===== src/rtl/seq_mult_param_pkg.sv =====
// mul_pkg: shared FSM state type and counter-width helper for the sequential multiplier.
package mul_pkg;
  typedef enum logic [1:0] {IDLE, RUN, FIN} mul_state_t;
  function automatic int cnt_w(input int w);
    return (w < 2) ? 1 : $clog2(w);
  endfunction
endpackage


===== src/rtl/seq_mult_param_if.sv =====
// seq_mult_param_if: start/busy/done handshake and operand/product bus.
interface seq_mult_param_if #(parameter int W = 8);
  logic           start;
  logic           is_signed;
  logic [W-1:0]   a;
  logic [W-1:0]   b;
  logic           busy;
  logic           done;
  logic [2*W-1:0] p;
  modport master(output start, is_signed, a, b, input busy, done, p);
  modport slave(input start, is_signed, a, b, output busy, done, p);
endinterface


===== src/rtl/seq_mult_param_addsub.sv =====
// mul_addsub_step: (W+1)-bit add/subtract of accumulator and partial product with carry out.
module mul_addsub_step #(parameter int W = 8) (
  input  logic [W:0] x,
  input  logic [W:0] y,
  input  logic       sub,
  output logic [W:0] s,
  output logic       co
);
  assign {co, s} = {1'b0, x} + {1'b0, sub ? ~y : y} + (W+2)'(sub);
endmodule


===== src/rtl/seq_mult_param.sv =====
// seq_mult_param: W-cycle shift-add multiplier, signed or unsigned per operation.
module seq_mult_param import mul_pkg::*; #(parameter int W = 8) (
  input logic             clk,
  input logic             rst,
  seq_mult_param_if.slave bus
);
  localparam int CNT_W = cnt_w(W);
  mul_state_t     state;
  logic [CNT_W-1:0] cnt;
  logic [W-1:0]   a_q, acc_lo, nxt_lo;
  logic [W:0]     acc_hi, nxt_hi, pp, sum;
  logic           sgn, co, last, accept;
  assign last   = cnt == CNT_W'(W-1);
  assign accept = bus.start && !bus.busy;
  // acc_lo starts as the multiplier and is consumed from its LSB as product bits shift in
  assign pp     = acc_lo[0] ? {sgn & a_q[W-1], a_q} : '0;
  mul_addsub_step #(.W(W)) u_step (.x(acc_hi), .y(pp), .sub(sgn & last), .s(sum), .co(co));
  assign nxt_hi = {sgn ? sum[W] : co, sum[W:1]};
  assign nxt_lo = {sum[0], acc_lo[W-1:1]};
  always_ff @(posedge clk) begin
    if (rst) begin
      state    <= IDLE;
      cnt      <= '0;
      a_q      <= '0;
      acc_lo   <= '0;
      acc_hi   <= '0;
      sgn      <= 1'b0;
      bus.busy <= 1'b0;
      bus.done <= 1'b0;
      bus.p    <= '0;
    end else begin
      bus.done <= 1'b0;
      if (state == RUN) begin
        acc_hi <= nxt_hi;
        acc_lo <= nxt_lo;
        cnt    <= cnt + 1'b1;
        if (last) begin
          bus.p    <= {nxt_hi[W-1:0], nxt_lo};
          bus.done <= 1'b1;
          bus.busy <= 1'b0;
          state    <= FIN;
        end
      end else if (accept) begin
        a_q      <= bus.a;
        acc_lo   <= bus.b;
        sgn      <= bus.is_signed;
        acc_hi   <= '0;
        cnt      <= '0;
        bus.busy <= 1'b1;
        state    <= RUN;
      end else begin
        state <= IDLE;
      end
    end
  end
endmodule


===== src/flat_wrapper.sv =====
// flat-port wrapper written by rule: the top's interface ports become plain ports
module seq_mult_param_flat import mul_pkg::*;
#(parameter int W = 8)
  (clk, rst, bus_start, bus_is_signed, bus_a, bus_b, bus_busy, bus_done, bus_p);
  seq_mult_param_if #(.W(W)) bus_i ();
  input logic clk;
  input logic rst;
  input wire logic [$bits(bus_i.start)-1:0] bus_start;
  input wire logic [$bits(bus_i.is_signed)-1:0] bus_is_signed;
  input wire logic [$bits(bus_i.a)-1:0] bus_a;
  input wire logic [$bits(bus_i.b)-1:0] bus_b;
  output wire logic [$bits(bus_i.busy)-1:0] bus_busy;
  output wire logic [$bits(bus_i.done)-1:0] bus_done;
  output wire logic [$bits(bus_i.p)-1:0] bus_p;
  assign bus_i.start = bus_start;
  assign bus_i.is_signed = bus_is_signed;
  assign bus_i.a = bus_a;
  assign bus_i.b = bus_b;
  assign bus_busy = bus_i.busy;
  assign bus_done = bus_i.done;
  assign bus_p = bus_i.p;
  seq_mult_param #(.W(W)) u_core (.clk(clk), .rst(rst), .bus(bus_i));
endmodule

===== config.mk =====
export PLATFORM = ihp-sg13g2
export DESIGN_NAME = seq_mult_param_flat
export DESIGN_NICKNAME = d
export VERILOG_FILES = /design/src/rtl/seq_mult_param_pkg.sv /design/src/rtl/seq_mult_param_if.sv /design/src/rtl/seq_mult_param_addsub.sv /design/src/rtl/seq_mult_param.sv /design/src/flat_wrapper.sv
export SDC_FILE = /design/constraint.sdc
export NUM_CORES = 1
export LEC_CHECK = 0
export BUFFER_PORTS_ARGS = -buffer_cell sg13g2_buf_2
export CAP_MARGIN = 20
export CELL_PAD_IN_SITES_DETAIL_PLACEMENT = 1
export CELL_PAD_IN_SITES_GLOBAL_PLACEMENT = 1
export CORE_MARGIN = 20
export CORE_UTILIZATION = 50
export CTS_CLUSTER_DIAMETER = 40
export CTS_CLUSTER_SIZE = 4
export DETAILED_ROUTE_END_ITERATION = 8
export PLACE_DENSITY = 0.95
export SETUP_SLACK_MARGIN = 0.05
export SYNTH_ARGS = -nofsm -noshare
export SYNTH_HDL_FRONTEND = slang
export SYNTH_SLANG_ARGS = --single-unit

===== constraint.sdc =====
create_clock -name clk -period 2.9 [get_ports clk]
set_input_delay 0.145 -clock clk [delete_from_list [all_inputs] [get_ports clk]]
set_output_delay 0.145 -clock clk [all_outputs]
set_load 0.01 [all_outputs]

Word-level counts from Yosys, hierarchy flattened
Cells that the tools add are included.

Flip-flop bits (word level): 49. Bits of input ports: 20. Output and inout bits: 18.

Add/sub/neg operators: 3. Equality and inequality tests: 3. Mux-type cells: 16. Bitwise logic cells: 4. Reductions and logical operators: 7.

Operators by type and width (number): 2-to-1 mux 9 bit (4); 2-to-1 mux 8 bit (2); adder 10 x 1 -> 10 bit (1); adder 9 x 9 -> 10 bit (1); NOT 9 bit (1); 2-to-1 mux 1 bit (6); 2-to-1 mux 3 bit (2); AND reduction 2 bit (3); 2-to-1 mux 2 bit (2); adder 3 x 1 -> 3 bit, second input constant (1); == test 3 bit, second input constant (1); bitwise AND 1 bit (2); == test 2 x 1 -> 1 bit, second input constant (1); != test 2 x 1 -> 1 bit, second input constant (1); nonzero test 2 bit (1); OR reduction 2 bit (1); logical AND 1 bit (1); logical NOT 1 bit (1); NOT 1 bit (1).

Depth between registers and ports, before layout
Gate-level depths: netlist (run 1).

Word-level depth: 8. Depth in mapped cells: 12. Gate-level depth less buffers: 10.

Modules after synthesis
A second synthesis (run 1) with hierarchy kept.

Cell total of the unflattened synthesis: 350. Area total of the unflattened synthesis: 5386.8 um2.

Modules (own cells, without submodules): seq_mult_param (times used 1, cells each 240, area an instance 4171.3 um2, seq. area each 2400.5 um2); mul_addsub_step (times used 1, cells each 110, area an instance 1215.5 um2, seq. area each 0.0 um2).

Worst setup path before layout (run 1)
OpenSTA, ideal clock, no wires.

Path type: reg-to-reg. Start point: register u_core.cnt[0]. End point: register u_core.acc_hi[4]. Arrival: 1550 ps. Setup slack: 1227 ps. Cell stages (with the launch flop): 12. Path buffers: 1. Path through: dfrbpq_1 -> and4_2 -> buf_8 -> xnor2_1 -> o21ai_1 -> inv_1 -> a221oi_1 -> xnor2_1 -> a221oi_1 -> xnor2_1 -> a22oi_1 -> nor2_1.

Word-level cells in the longest chain between the ends: 6.

Ends and longest elaborated chain: from (decl) (line seq_mult_param.sv:9) `logic [CNT_W-1:0] cnt;`; from (signal assigned) (line seq_mult_param.sv:36) `cnt <= cnt + 1'b1;`; == test 3 bit (*) (line seq_mult_param.sv:13) `assign last = cnt == CNT_W'(W-1);`; bitwise AND 1 bit (*) (line seq_mult_param.sv:17) `mul_addsub_step #(.W(W)) u_step (.x(acc_hi), .y(pp), .sub(sgn & last), .s(sum), .co(co));`; 2-to-1 mux 9 bit (line seq_mult_param_addsub.sv:9) `assign {co, s} = {1'b0, x} + {1'b0, sub ? ~y : y} + (W+2)'(sub);`; adder 9 x 9 -> 10 bit (line seq_mult_param_addsub.sv:9); adder 10 x 1 -> 10 bit (*) (line seq_mult_param_addsub.sv:9); 2-to-1 mux 9 bit (*) (line seq_mult_param.sv:33) `if (state == RUN) begin`; to (signal assigned) (line seq_mult_param.sv:34) `acc_hi <= nxt_hi;`; to (decl) (line seq_mult_param.sv:11) `logic [W:0] acc_hi, nxt_hi, pp, sum;`.

Mark *: on every way between the ends. The rest lies on a longest branch, timed or not. A chain may end at the register's enable or synchronous reset.

Worst setup path in the final report (run 1)
Start point: register u_core.cnt[0]. End point: register, netlist name u_core.bus.p[12].

Word-level cells in the longest chain between the ends: 5. Elaborated cells on any way between the ends: 6. Those cells by class: 2 x add/sub; 1 x eq/ne; 1 x mux; 1 x bitwise; 1 x reduce/logical.

Ends and longest elaborated chain (line): == test 3 bit (*) (seq_mult_param.sv:13); bitwise AND 1 bit (seq_mult_param.sv:17); 2-to-1 mux 9 bit (seq_mult_param_addsub.sv:9); adder 9 x 9 -> 10 bit (seq_mult_param_addsub.sv:9); adder 10 x 1 -> 10 bit (seq_mult_param_addsub.sv:9).

Marks and branches as above.

==> results of run 1 <==
[logic make-up (layout without fill, tap and decap cells)]
group	count (synthesis)	in the layout	share of synthesized area (%)
and+or+nand+nor	188	188	29.4
other	1	49	0.135
muxes	11	11	3.71
DFF	49	49	44.6
xor gates and xnor gates	22	22	5.93
AOI/OAI and AO/OA	64	64	11.7
buffers and inverters	26	83	4.62
[Yosys cell counts]
| library cell | n |
|---|---|
| sg13g2_a21oi_2 | 1 |
| sg13g2_nand2_2 | 1 |
| sg13g2_or2_2 | 1 |
| sg13g2_a21oi_1 | 33 |
| sg13g2_or3_1 | 2 |
| sg13g2_and4_1 | 1 |
| sg13g2_inv_1 | 7 |
| sg13g2_nand3b_1 | 7 |
| sg13g2_and2_1 | 9 |
| sg13g2_a221oi_1 | 3 |
| sg13g2_a21o_1 | 1 |
| sg13g2_nor2_1 | 53 |
| sg13g2_nor3_1 | 21 |
| sg13g2_nand4_1 | 5 |
| sg13g2_mux2_1 | 11 |
| sg13g2_or2_1 | 1 |
| sg13g2_o21ai_1 | 14 |
| sg13g2_a22oi_1 | 12 |
| sg13g2_and4_2 | 1 |
| sg13g2_nand2b_1 | 5 |
| sg13g2_xnor2_1 | 19 |
| sg13g2_nand2_1 | 62 |
| sg13g2_dfrbpq_1 | 49 |
| sg13g2_nand3_1 | 11 |
| sg13g2_tiehi | 1 |
| sg13g2_buf_4 | 1 |
| sg13g2_nor2b_1 | 5 |
| sg13g2_xor2_1 | 3 |
| sg13g2_nor4_2 | 1 |
| sg13g2_buf_8 | 4 |
| sg13g2_buf_1 | 14 |
| sg13g2_nor3_2 | 2 |
[routing by layer]
metal   up-vias  wire (um)
Metal1     1422          -
Metal2     1262       6810
Metal4        2        415
Metal3       72       4650
Metal5        -         24
[worst max path at each step]
stage | startpoint | end | slack [ns] | depth (start not counted)
2_1_floorplan | u_core.cnt[0] | u_core.acc_hi[4] | 1.23 | 11
3_3_place_gp | u_core.cnt[0] | u_core.bus.p[12] | 0.89 | 11
3_5_place_dp | u_core.cnt[0] | u_core.bus.p[12] | 0.76 | 11
4_1_cts | u_core.cnt[0] | u_core.bus.p[12] | 0.73 | 11
5_1_grt | u_core.cnt[0] | u_core.bus.p[12] | 0.58 | 11
6_report | u_core.cnt[0] | u_core.bus.p[12] | 0.71 | 11
[worst max-delay path, delay by kind of cell (launching register included)]
| family | cells | cell delay (ns) |
|---|---|---|
| flops | 1 | 0.26 |
| compound gates | 2 | 0.44 |
| simple gates | 6 | 0.86 |
| buf+inv | 1 | 0.17 |
| xor+xnor | 2 | 0.32 |
[area by class of cell]
type	instances	area, sq um
inverter	7	38.1
tie	49	356
multi-input combinational	285	2730
timing repair buffer	60	503
sequential	49	2400
clock inverter	7	38.1
clock buffer	9	131
fill	730	3950
[power by group through the flow]
stage                     registers (mW)  clock network [mW]  logic [mW]
after global routing               0.956               0.314       0.123
after global placement             0.967                   0       0.103
after CTS                          0.956               0.288       0.110
after detailed placement           0.968                   0       0.108
after floorplan                    0.963                   0      0.0775
final                              0.956               0.277       0.112
[state kept, by name (all words and copies together), names as in the netlist]
signal and flops:
u_core.cnt 3, u_core.acc_hi 9, u_core.bus.done 1, u_core.state 2, u_core.acc_lo 8, u_core.a_q 8
u_core.sgn 1, u_core.bus.p 16, u_core.bus.busy 1
==> metrics.json, run 1 <==
{
  "top_usage_layer_grt": {"value": "Metal2"},
  "grt.total_usage": {"value": 8.17, "unit": "%"},
  "num_vias": {"value": 2758},
  "sequentialPowerShare": {"value": 71.1, "unit": "%"},
  "placeable_area": {"value": 10100, "unit": "sq um"},
  "class_of_the_tightest_hold_or_removal_check": {"value": "input pin to flip-flop"},
  "max-cap-violations": {"value": 0},
  "cts.sink_count": {"value": 49},
  "cts_root_buffer": {"value": "sg13g2_buf_4"},
  "slew_headroom": {"value": 83.2, "unit": "%"},
  "synth.avg_cell_area": {"value": 14.9, "unit": "sq um"},
  "timing_max_transition_violations_final": {"value": 0},
  "grt_antenna_before_repair": {"value": 0},
  "internal_power": {"value": 1.10, "unit": "mW"},
  "synthDominantAreaCellType": {"value": "sg13g2_dfrbpq_1"},
  "area_of_all_placed_cells_without_fillers": {"value": 6190, "unit": "sq um"},
  "mostFrequentLayoutCells": {"value": "sg13g2_nand2_1, sg13g2_nor2_1, sg13g2_dfrbpq_1, sg13g2_tiehi, sg13g2_buf_2"},
  "io-pin-count": {"value": 38},
  "metal3_layer_usage_reported_by_global_route": {"value": 11.3, "unit": "%"},
  "drt_pre_antenna_iters": {"value": 4},
  "grt_first_pass_wirelength": {"value": 19.0, "unit": "mm"},
  "setup_tns": {"value": 0, "unit": "ns"},
  "critPathRequiredTime": {"value": 2.99, "unit": "ns"},
  "synth_seq_area_share": {"value": 44.6, "unit": "%"},
  "combinationalPowerShare": {"value": 8.3, "unit": "%"},
  "setup_repair_after_global_routing_missed_its_margin": {"value": "no"},
  "most_common_library_cell_in_the_layout_ignoring_fill_and_taps": {"value": "sg13g2_nand2_1"},
  "r2r_setup_slack": {"value": 0.71, "unit": "ns"},
  "switching_share": {"value": 17.9, "unit": "%"},
  "crit-reg2reg-capture": {"value": "u_core.bus.p[12]"},
  "routed_wire_length_per_instance": {"value": 25.5, "unit": "um"},
  "critical-path-max-stage-delay": {"value": 0.29, "unit": "ns"},
  "postCtsResizedCells": {"value": 0},
  "setup_viol": {"value": 0},
  "grt_pass1_vias": {"value": 2909},
  "post-route-worst-setup-slack": {"value": 0.705, "unit": "ns"},
  "dp_cells": {"value": 450},
  "tap-cell-count": {"value": 0},
  "number_of_max_fanout_violations_in_the_final_report": {"value": 0},
  "die-area": {"value": 20700, "unit": "sq um"},
  "hold_violations": {"value": 0},
  "power_frac_clock": {"value": 20.6, "unit": "%"},
  "synthesis.area": {"value": 5390, "unit": "sq um"},
  "post-route-min-period": {"value": 2.19, "unit": "ns"},
  "holdWs": {"value": 0.0745, "unit": "ns"},
  "critical_path.cell_chain": {"value": "and4_2 -> buf_1 -> nand4_1 -> nand3_1 -> nor2_1 -> a221oi_1 -> xnor2_1 -> a221oi_1 -> xnor2_1 -> nor2_1 -> nor3_1"},
  "antennaDiodeCount": {"value": 0},
  "worstRegToRegCells": {"value": 11},
  "vdd.ir_drop.worst": {"value": 2120, "unit": "uV"},
  "yosys_synthesis_warning_count": {"value": 1},
  "worst_margin_slew": {"value": 0.420, "unit": "ns"},
  "drt-total-wl": {"value": 11.9, "unit": "mm"},
  "min-delay-start": {"value": "rst"},
  "synthesis.instances": {"value": 361},
  "netSwitchingPower": {"value": 0.241, "unit": "mW"},
  "route.antenna.remaining_nets": {"value": 0},
  "area_growth_syn_to_layout": {"value": 15.0, "unit": "%"},
  "cts-htree-levels": {"value": 3},
  "initial_core_util": {"value": 53.1, "unit": "%"},
  "synth_seq_cells": {"value": 49},
  "synth.area.top_cells": {"value": "sg13g2_dfrbpq_1, sg13g2_nand2_1, sg13g2_nor2_1, sg13g2_a21oi_1, sg13g2_xnor2_1"},
  "metal2_usage": {"value": 22.7, "unit": "%"},
  "synth.top_cell.area_share": {"value": 44.6, "unit": "%"},
  "static-leakage-power": {"value": 215, "unit": "nW"},
  "drt_drc_violations_left": {"value": 0},
  "initialDrtViolationCount": {"value": 165},
  "result_of_the_run": {"value": "finished, final reports clean"},
  "final_util": {"value": 61.1, "unit": "%"},
  "criticalPathCategory": {"value": "flip-flop to flip-flop"},
  "critical-path-slowest-cell": {"value": "sg13g2_and4_2"},
  "die_x": {"value": 144, "unit": "um"},
  "clock_path_buffers": {"value": 2},
  "final_period_util": {"value": 75.7, "unit": "%"},
  "tritoncts": {"value": "done"},
  "largest_net_degree_at_the_start_of_global_routing": {"value": 9},
  "routabilityCongestion": {"value": 0.509},
  "stdcell_count": {"value": 466},
  "power": {"value": 1.34, "unit": "mW"},
  "post-place-ws": {"value": 0.761, "unit": "ns"},
  "crit_end_category": {"value": "flip-flop"},
  "worstSetupStartpointType": {"value": "flip-flop"},
  "synth_cell_types": {"value": 32},
  "max_clock_freq": {"value": 0.456, "unit": "GHz"},
  "tritoncts.num_buffers": {"value": 9},
  "worst_skew_pair.late_latency": {"value": 0.23, "unit": "ns"},
  "congestion_overflow_gr": {"value": 0},
  "post_cts.repair.setup_buffers": {"value": 0},
  "whs_endpoint": {"value": "u_core.acc_hi[6]"},
  "ctsHoldBuffers": {"value": 0},
  "clkSlewWorstSetupHoldPaths": {"value": 0.05, "unit": "ns"},
  "detail_route.vias_per_cell": {"value": 5.92},
  "placement.cell_area": {"value": 6030, "unit": "sq um"},
  "dp_hpwl": {"value": 9.18, "unit": "mm"},
  "fin_skew": {"value": 0.00448, "unit": "ns"},
  "die_h": {"value": 144, "unit": "um"},
  "timing.hold.worst_path_depth": {"value": 2},
  "worstReg2RegStart": {"value": "u_core.cnt[0]"},
  "finish.net_count": {"value": 481},
  "critical_path.max_fanout": {"value": 8},
  "crit_arrival": {"value": 2.29, "unit": "ns"},
  "number_of_core_rows": {"value": 26},
  "io_buffers": {"value": 37},
  "proportion_of_layout_cells_with_a_drive_suffix_above_1": {"value": 11.4, "unit": "%"},
  "globalRoutemetal4Util": {"value": 0, "unit": "%"},
  "pwr_density_cell": {"value": 217, "unit": "nW/um^2"}
}
(Power assumes the default switching activity.)
==> inputs of run 2 (changes only) <==
--- a/config.mk
+++ b/config.mk
@@ -10,11 +10,11 @@
 export CELL_PAD_IN_SITES_DETAIL_PLACEMENT = 1
 export CELL_PAD_IN_SITES_GLOBAL_PLACEMENT = 1
 export CORE_MARGIN = 20
-export CORE_UTILIZATION = 50
+export CORE_UTILIZATION = 42
 export CTS_CLUSTER_DIAMETER = 40
 export CTS_CLUSTER_SIZE = 4
 export DETAILED_ROUTE_END_ITERATION = 8
-export PLACE_DENSITY = 0.95
+export PLACE_DENSITY = 0.89
 export SETUP_SLACK_MARGIN = 0.05
 export SYNTH_ARGS = -nofsm -noshare
 export SYNTH_HDL_FRONTEND = slang
==> constraint.sdc (replaced) <==
create_clock -name clk -period 1.81 [get_ports clk]
set_input_delay 0.0905 -clock clk [delete_from_list [all_inputs] [get_ports clk]]
set_output_delay 0.0905 -clock clk [all_outputs]
set_load 0.01 [all_outputs]
==> run 2 against run 1 <==
Net effect: the flow now finishes with violations (negative setup slack); combinational power increased by 81%; via count rose by 9.1%; power grew 62%; utilization is 7.5 points lower; highest routed layer is now Metal4.
==> metrics.json, run 2 (synthesized netlist as in run 1, its figures left out) <==
{
  "result_of_the_run": {"value": "complete, but fails checks"},
  "critical_path.top_delay_family": {"value": "simple AND/OR/NAND/NOR gates"},
  "post-place-ws": {"value": -0.0352, "unit": "ns", "change": "-0.796 ns"},
  "vdd.ir_drop.worst": {"value": 3920, "unit": "uV", "change": "+84%"},
  "grt_antenna_before_repair": {"value": 0, "change": "unchanged"},
  "slew_headroom": {"value": 85.9, "unit": "%", "change": "+2.7 points"},
  "largest_net_degree_at_the_start_of_global_routing": {"value": 9, "change": "unchanged"},
  "crit_end_category": {"value": "flip-flop"},
  "initial_core_util": {"value": 43.6, "unit": "%", "change": "-9.5 points"},
  "area_growth_syn_to_layout": {"value": 23.0, "unit": "%"},
  "worstReg2RegStart": {"value": "u_core.cnt[1]"},
  "pwr_density_cell": {"value": 330, "unit": "nW/um^2", "change": "+52%"},
  "flip_flop_count_of_the_largest_register_all_copies_and_words_added": {"value": 16, "change": "unchanged"},
  "drt_drc_violations_left": {"value": 0, "change": "unchanged"},
  "finish.net_count": {"value": 523, "change": "+8.7%"},
  "routabilityCongestion": {"value": 0.505, "change": "-0.77%"},
  "cts_root_buffer": {"value": "sg13g2_buf_4"},
  "final_util": {"value": 53.6, "unit": "%", "change": "-7.5 points"},
  "num_vias": {"value": 3008, "change": "+9.1%"},
  "routed_wire_length_per_instance": {"value": 26.9, "unit": "um", "change": "+5.2%"},
  "setup_viol": {"value": 13, "change": "+13"},
  "registers.top_by_ff_count": {"value": "u_core.bus.p"},
  "critPathRequiredTime": {"value": 1.91, "unit": "ns", "change": "-1.08 ns"},
  "crit_arrival": {"value": 2.09, "unit": "ns", "change": "-0.20 ns"},
  "die_x": {"value": 153, "unit": "um", "change": "+6.6%"},
  "number_of_core_rows": {"value": 29, "change": "+12%"},
  "antennaDiodeCount": {"value": 0, "change": "unchanged"},
  "failed_checks": {"value": "negative setup slack"},
  "criticalPathCategory": {"value": "flip-flop to flip-flop"},
  "critical_path.max_fanout": {"value": 6, "change": "-2"},
  "io_buffers": {"value": 37, "change": "unchanged"},
  "cts-htree-levels": {"value": 3, "change": "unchanged"},
  "clock_path_buffers": {"value": 2, "change": "unchanged"},
  "mostFrequentLayoutCells": {"value": "sg13g2_nand2_1, sg13g2_buf_1, sg13g2_nor2_1"},
  "grt.total_usage": {"value": 7.23, "unit": "%", "change": "-0.93 points"},
  "holdWs": {"value": 0.0281, "unit": "ns", "change": "-0.0463 ns"},
  "critical-path-max-stage-delay": {"value": 0.25, "unit": "ns", "change": "-0.04 ns"},
  "route.metal4.wl": {"value": 582, "unit": "um", "change": "+40%"},
  "detail_route.vias_per_cell": {"value": 5.92, "change": "about the same"},
  "congestion_overflow_gr": {"value": 0, "change": "unchanged"},
  "tritoncts.num_buffers": {"value": 9, "change": "unchanged"},
  "fin_skew": {"value": 0.00526, "unit": "ns", "change": "+0.000785 ns"},
  "static-leakage-power": {"value": 328, "unit": "nW", "change": "+52%"},
  "dp_hpwl": {"value": 9.43, "unit": "mm", "change": "+2.7%"},
  "die-area": {"value": 23500, "unit": "sq um", "change": "+14%"},
  "cts.sink_count": {"value": 49, "change": "unchanged"},
  "max-cap-violations": {"value": 0, "change": "unchanged"},
  "drt-total-wl": {"value": 13.7, "unit": "mm", "change": "+15%"},
  "tap-cell-count": {"value": 0, "change": "unchanged"},
  "placeable_area": {"value": 12400, "unit": "sq um", "change": "+22%"},
  "critical_path.cell_chain": {"value": "and4_2 -> nand4_1 -> nand3_1 -> buf_2 -> nor2_2 -> a221oi_1 -> xnor2_1 -> a221oi_1 -> xnor2_1 -> a22oi_1 -> nor2_1"},
  "number_of_max_fanout_violations_in_the_final_report": {"value": 0, "change": "unchanged"},
  "most_common_library_cell_in_the_layout_ignoring_fill_and_taps": {"value": "sg13g2_nand2_1"},
  "path_buf_inv": {"value": 1, "change": "unchanged"},
  "die_h": {"value": 153, "unit": "um", "change": "+6.6%"},
  "tritoncts": {"value": "done"},
  "proportion_of_layout_cells_with_a_drive_suffix_above_1": {"value": 15.7, "unit": "%", "change": "+4.4 points"},
  "io-pin-count": {"value": 38, "change": "unchanged"},
  "drt_pre_antenna_iters": {"value": 4, "change": "unchanged"},
  "post-route-min-period": {"value": 2.00, "unit": "ns", "change": "-0.196 ns"},
  "grt_pass1_vias": {"value": 2937, "change": "+0.96%"},
  "max_clock_freq": {"value": 0.500, "unit": "GHz", "change": "+9.8%"},
  "route.antenna.remaining_nets": {"value": 0, "change": "unchanged"},
  "worstSetupStartpointType": {"value": "flip-flop"},
  "largest_registers_ranked_by_flip_flop_count": {"value": "u_core.bus.p (16), u_core.acc_hi (9)"},
  "post-route-worst-setup-slack": {"value": -0.189, "unit": "ns", "change": "-0.894 ns"},
  "class_of_the_tightest_hold_or_removal_check": {"value": "input pin to flip-flop"},
  "critical-path-slowest-cell": {"value": "sg13g2_a221oi_1"},
  "worst_skew_pair.late_latency": {"value": 0.23, "unit": "ns", "change": "about the same"},
  "metal3_wirelength": {"value": 5.11, "unit": "mm", "change": "+9.8%"},
  "clkSlewWorstSetupHoldPaths": {"value": 0.05, "unit": "ns", "change": "about the same"},
  "startpoint": {"value": "u_core.cnt[1]"},
  "hold_violations": {"value": 0, "change": "unchanged"},
  "power": {"value": 2.18, "unit": "mW", "change": "+62%"},
  "final_period_util": {"value": 110, "unit": "%", "change": "+35 points"},
  "worst_margin_slew": {"value": 0.353, "unit": "ns", "change": "-0.0671 ns"},
  "min-delay-start": {"value": "bus_a[6]"},
  "grt_first_pass_wirelength": {"value": 19.6, "unit": "mm", "change": "+3.3%"},
  "detail_route.wirelength.metal2": {"value": 7.96, "unit": "mm", "change": "+17%"},
  "setup_repair_after_global_routing_missed_its_margin": {"value": "yes"},
  "initialDrtViolationCount": {"value": 157, "change": "-4.8%"},
  "timing_max_transition_violations_final": {"value": 0, "change": "unchanged"}
}
-- run 2: worst reg2reg max path: cells and delay by family, from the launching register on --
family / cells / stage delay (ns)
AOI/OAI and AO/OA: 3 / 0.53
xor gates and xnor gates: 2 / 0.31
buffers and inverters: 1 / 0.13
DFF: 1 / 0.20
and+or+nand+nor: 5 / 0.69
-- run 2: power by group --
group	internal [mW]	switching, mW
Clock	0.195	0.254
Sequential	1.51	0.0252
Combinational	0.0786	0.124
Total	1.78	0.403
-- run 2: per-layer routing --
metal / up-vias / part of all wire (%) / track usage, %
Metal1: 1510 / - / -
Metal2: 1418 / 58 / 20.0
Metal3: 80 / 37 / 10.1
Metal4: 0 / 4.3 / 0.0388
Metal5: - / 0 / 0
-- run 2: stage by stage --
stage / instances / cell area [sq um] / TNS (ns)
5_1_grt: 508 / 6620 / -3.00
6_report: 508 / 6620 / -1.55
4_1_cts: 491 / 6420 / 0
3_5_place_dp: 464 / 6160 / -0.0539
3_3_place_gp: 464 / 6160 / 0
2_1_floorplan: 409 / 5730 / 0
-- run 2: final cells by class --
| cell class | instances | area (sq um) |
|---|---|---|
| clock buffer | 9 | 131 |
| clock inverter | 7 | 38.1 |
| inverter | 7 | 38.1 |
| tie | 49 | 356 |
| sequential | 49 | 2410 |
| multi-input combinational | 285 | 2780 |
| timing repair buffer | 102 | 869 |
| fill | 906 | 5740 |
-- run 2: timing repair --
action	4_1_cts	5_1_grt
gates cloned	0	0
setup buffers	11	19
hold buffers	0	0
setup endpoints to repair	12	13
pin swaps	14	16
gates resized for setup	4	17
-- run 2: path summary, 6_finish.rpt --
path	end	cells past startpoint	slack, ns
worst min-delay path	u_core.a_q[6]	3	0.03
worst max register to register	u_core.acc_hi[4]	11	-0.19
worst min register to register	u_core.bus.p[14]	2	0.30
worst max-delay path	u_core.acc_hi[4]	11	-0.19
==> inputs of run 3 (changes only) <==
--- a/config.mk
+++ b/config.mk
@@ -18,4 +18,5 @@
 export SETUP_SLACK_MARGIN = 0.05
 export SYNTH_ARGS = -nofsm -noshare
 export SYNTH_HDL_FRONTEND = slang
+export SYNTH_HIERARCHICAL = 1
 export SYNTH_SLANG_ARGS = --single-unit
==> run 3 against run 2 <==
Net effect: the run still ends with negative setup slack unresolved; register-to-register slack worse by 0.19 ns; clock power barely moved; largest power group unchanged; critical path depth up 6; via count up 3.6%; combinational power decreased by 8%; highest routed layer unchanged; utilization rose by 2.2 points; fmax fell by 8.5%.
==> metrics.json, run 3 <==
{
  "result_of_the_run": {"value": "complete, but fails checks"},
  "failed_checks": {"value": "negative setup slack"},
  "dp_hpwl": {"value": 9.55, "unit": "mm", "change": "+1.3%"},
  "cts-htree-levels": {"value": 3, "change": "unchanged"},
  "worst_margin_slew": {"value": 0.324, "unit": "ns", "change": "-0.0294 ns"},
  "initial_core_util": {"value": 43.6, "unit": "%", "change": "about the same"},
  "antennaDiodeCount": {"value": 0, "change": "unchanged"},
  "number_of_max_fanout_violations_in_the_final_report": {"value": 0, "change": "unchanged"},
  "critPathRequiredTime": {"value": 1.91, "unit": "ns", "change": "about the same"},
  "r2r_setup_slack": {"value": -0.37, "unit": "ns", "change": "-0.19 ns"},
  "final_util": {"value": 55.7, "unit": "%", "change": "+2.2 points"},
  "post-place-ws": {"value": -0.277, "unit": "ns", "change": "-0.242 ns"},
  "cts.sink_count": {"value": 49, "change": "unchanged"},
  "registers.top_by_ff_count": {"value": "u_core/bus.p"},
  "startpoint": {"value": "u_core/cnt[1]"},
  "placement.cell_area": {"value": 6370, "unit": "sq um", "change": "+3.4%"},
  "crit_end_category": {"value": "flip-flop"},
  "largest_registers_ranked_by_flip_flop_count": {"value": "u_core/bus.p (16), u_core/acc_hi (9)"},
  "setup_viol": {"value": 14, "change": "+1"},
  "route.antenna.remaining_nets": {"value": 0, "change": "unchanged"},
  "clkSlewWorstSetupHoldPaths": {"value": 0.06, "unit": "ns", "change": "about the same"},
  "initialDrtViolationCount": {"value": 284, "change": "+81%"},
  "critical_path.most_common_cell": {"value": "sg13g2_buf_1"},
  "synth.area.top_cells": {"value": "sg13g2_dfrbpq_1, sg13g2_a21oi_1, sg13g2_o21ai_1, sg13g2_xnor2_1, sg13g2_nand3_1"},
  "io_buffers": {"value": 37, "change": "unchanged"},
  "yosys_synthesis_warning_count": {"value": 5, "change": "+4"},
  "class_of_the_tightest_hold_or_removal_check": {"value": "input pin to flip-flop"},
  "yosys.cell_count.top_type": {"value": "sg13g2_dfrbpq_1"},
  "worstSetupStartpointType": {"value": "flip-flop"},
  "top_usage_layer_grt": {"value": "Metal2"},
  "setup_tns": {"value": -2.92, "unit": "ns", "change": "-1.36 ns"},
  "synth.top_cell.area_share": {"value": 44.6, "unit": "%", "change": "about the same"},
  "die-area": {"value": 23500, "unit": "sq um", "change": "about the same"},
  "yosys_most_used_dff": {"value": "sg13g2_dfrbpq_1"},
  "finish.net_count": {"value": 543, "change": "+3.8%"},
  "timing_max_transition_violations_final": {"value": 0, "change": "unchanged"},
  "most_common_library_cell_in_the_layout_ignoring_fill_and_taps": {"value": "sg13g2_buf_1"},
  "hold_violations": {"value": 0, "change": "unchanged"},
  "max_clock_freq": {"value": 0.458, "unit": "GHz", "change": "-8.5%"},
  "routed_wire_length_per_instance": {"value": 25.0, "unit": "um", "change": "-7.1%"},
  "proportion_of_layout_cells_with_a_drive_suffix_above_1": {"value": 15.9, "unit": "%", "change": "+0.16 points"},
  "max-cap-violations": {"value": 0, "change": "unchanged"},
  "die_x": {"value": 153, "unit": "um", "change": "about the same"},
  "die_h": {"value": 153, "unit": "um", "change": "about the same"},
  "fin_skew": {"value": 0.0131, "unit": "ns", "change": "+0.00788 ns"},
  "vdd.ir_drop.worst": {"value": 5350, "unit": "uV", "change": "+37%"},
  "mostFrequentLayoutCells": {"value": "sg13g2_buf_1, sg13g2_buf_2, sg13g2_tiehi"},
  "congestion_overflow_gr": {"value": 0, "change": "unchanged"},
  "crit-reg2reg-capture": {"value": "u_core/bus.p[15]"},
  "synthesis.area": {"value": 5390, "unit": "sq um", "change": "about the same"},
  "setup_repair_after_global_routing_missed_its_margin": {"value": "yes"},
  "synth_cell_types": {"value": 33, "change": "+3.1%"},
  "metal2_usage": {"value": 22.4, "unit": "%", "change": "+2.4 points"},
  "critical-path-max-stage-delay": {"value": 0.19, "unit": "ns", "change": "-0.06 ns"},
  "placeable_area": {"value": 12400, "unit": "sq um", "change": "unchanged"},
  "crit_arrival": {"value": 2.28, "unit": "ns", "change": "+0.19 ns"},
  "routabilityCongestion": {"value": 0.499, "change": "-1.1%"},
  "cts_root_buffer": {"value": "sg13g2_buf_4"},
  "synthesis.instances": {"value": 350, "change": "-3.0%"},
  "grt_pass1_vias": {"value": 3072, "change": "+4.6%"},
  "detail_route.vias_per_cell": {"value": 5.90, "change": "-0.37%"},
  "number_of_core_rows": {"value": 29, "change": "unchanged"},
  "metal3_layer_usage_reported_by_global_route": {"value": 9.84, "unit": "%", "change": "-0.27 points"},
  "largest_net_degree_at_the_start_of_global_routing": {"value": 9, "change": "unchanged"},
  "synthDominantAreaCellType": {"value": "sg13g2_dfrbpq_1"},
  "globalRoutemetal4Util": {"value": 0, "unit": "%", "change": "-0.039 points"},
  "synth_seq_area_share": {"value": 44.6, "unit": "%", "change": "about the same"},
  "critical-path-slowest-cell": {"value": "sg13g2_dfrbpq_2"},
  "static-leakage-power": {"value": 311, "unit": "nW", "change": "-5.1%"},
  "area_growth_syn_to_layout": {"value": 27.9, "unit": "%"},
  "drt-total-wl": {"value": 13.2, "unit": "mm", "change": "-3.5%"},
  "criticalPathCategory": {"value": "flip-flop to flip-flop"},
  "grt.total_usage": {"value": 7.66, "unit": "%", "change": "+0.43 points"},
  "critical_path.cell_chain": {"value": "and3_1 -> and2_2 -> buf_2 -> buf_1 -> nand2_2 -> a21oi_2 -> a221oi_1 -> buf_1 -> a21oi_2 -> a221oi_1 -> buf_2 -> and4_1 -> nor4_2 -> xnor2_1 -> buf_1 -> nand4_1 -> o21ai_1"},
  "final_period_util": {"value": 121, "unit": "%", "change": "+10 points"},
  "tap-cell-count": {"value": 0, "change": "unchanged"},
  "tritoncts.num_buffers": {"value": 9, "change": "unchanged"},
  "synth.avg_cell_area": {"value": 15.4, "unit": "sq um", "change": "+3.2%"},
  "grt_first_pass_wirelength": {"value": 20.7, "unit": "mm", "change": "+5.6%"},
  "flip_flop_count_of_the_largest_register_all_copies_and_words_added": {"value": 16, "change": "unchanged"},
  "num_vias": {"value": 3115, "change": "+3.6%"},
  "io-pin-count": {"value": 38, "change": "unchanged"},
  "clock_path_buffers": {"value": 2, "change": "unchanged"},
  "pwr_density_cell": {"value": 313, "unit": "nW/um^2", "change": "-5.2%"},
  "drt_pre_antenna_iters": {"value": 4, "change": "unchanged"},
  "worstReg2RegStart": {"value": "u_core/cnt[1]"},
  "critical_path.max_fanout": {"value": 5, "change": "-1"},
  "tritoncts": {"value": "done"},
  "drt_drc_violations_left": {"value": 0, "change": "unchanged"},
  "post-route-worst-setup-slack": {"value": -0.375, "unit": "ns", "change": "-0.186 ns"},
  "area_of_all_placed_cells_without_fillers": {"value": 6890, "unit": "sq um", "change": "+4.1%"},
  "most_frequent_cells_after_synthesis": {"value": "sg13g2_dfrbpq_1, sg13g2_a21oi_1, sg13g2_o21ai_1"},
  "post-route-min-period": {"value": 2.18, "unit": "ns", "change": "+0.186 ns"},
  "worst_skew_pair.late_latency": {"value": 0.24, "unit": "ns", "change": "about the same"},
  "worstRegToRegCells": {"value": 17, "change": "+6"},
  "slew_headroom": {"value": 87.1, "unit": "%", "change": "+1.2 points"},
  "crit_path_end": {"value": "u_core/bus.p[15]"},
  "holdWs": {"value": 0.0198, "unit": "ns", "change": "-0.00839 ns"},
  "synth_seq_cells": {"value": 49, "change": "unchanged"},
  "grt_antenna_before_repair": {"value": 0, "change": "unchanged"}
}
==> run 3: changes by cell type after synthesis, moves of 8 or more <==
cell            delta
sg13g2_a22oi_1     -9
sg13g2_a21oi_1     +8
sg13g2_nor2_1     -45
sg13g2_nor3_1     -15
sg13g2_o21ai_1    +22
sg13g2_a21o_1     +11
sg13g2_nand3_1    +15
sg13g2_inv_1      +27
sg13g2_nand2_1    -46
==> run 3: through the flow <==
step                      instances  total power, mW
after floorplan                 398             1.65
after global placement          486             1.70
after detailed placement        486             1.71
after CTS                       524             2.16
after global routing            528             2.24
final                           528             2.15
==> run 3: cells by family (layout without fill, tap and decap cells) <==
logic type,after synthesis,after routing,synth area share [%]
mux,10,10,3.37
buf+inv,56,186,7.95
xor+xnor,23,23,6.20
simple gates,111,111,19.2
flops,49,49,44.6
compound gates,100,100,18.6
other cells,1,49,0.135
==> run 3: layout make-up <==
cell class              count  area (sq um)
fillers                   905          5470
multi-input cells         244          2620
flip-flops and latches     49          2410
repair buffers            136          1160
tie cells                  49           356
inverters                  34           185
clock buffers               9           131
clock inverters             7          38.1
==> run 3: worst max-delay path, delay by kind of cell, from the launching register on <==
kind / cells / cell delay, ns
AOI/OAI and AO/OA: 5 / 0.43
DFF: 1 / 0.19
and+or+nand+nor: 6 / 0.72
xor gates and xnor gates: 1 / 0.19
buffers and inverters: 5 / 0.52
==> run 3: worst min-delay path by stage <==
| stage | from | endpoint | depth (start not counted) |
|---|---|---|---|
| 5_1_grt | bus_a[7] | u_core/a_q[7] | 3 |
| 3_5_place_dp | rst | u_core/state[1] | 2 |
| 4_1_cts | rst | u_core/state[1] | 2 |
| 6_report | bus_a[4] | u_core/a_q[4] | 3 |
| 2_1_floorplan | bus_a[0] | u_core/a_q[0] | 2 |
| 3_3_place_gp | rst | u_core/state[1] | 2 |
==> run 3: timing repair <==
action	CTS	global route
setup buffers	23	5
pin swaps	13	8
gates cloned	0	0
hold endpoints to repair	0	1
setup endpoints to repair	10	15
resized for setup	15	17
hold buffers	0	1
==> run 3: power breakdown <==
part	internal, mW	switching [mW]	total [mW]
combinational	0.0698	0.117	0.187
sequential	1.50	0.0126	1.52
clock	0.195	0.256	0.452
==> run 3: per-layer routing <==
metal   routed length [um]  share of wire, %
Metal4                 723               5.5
Metal5                   0                 0
Metal2                7770                59
Metal3                4680                36
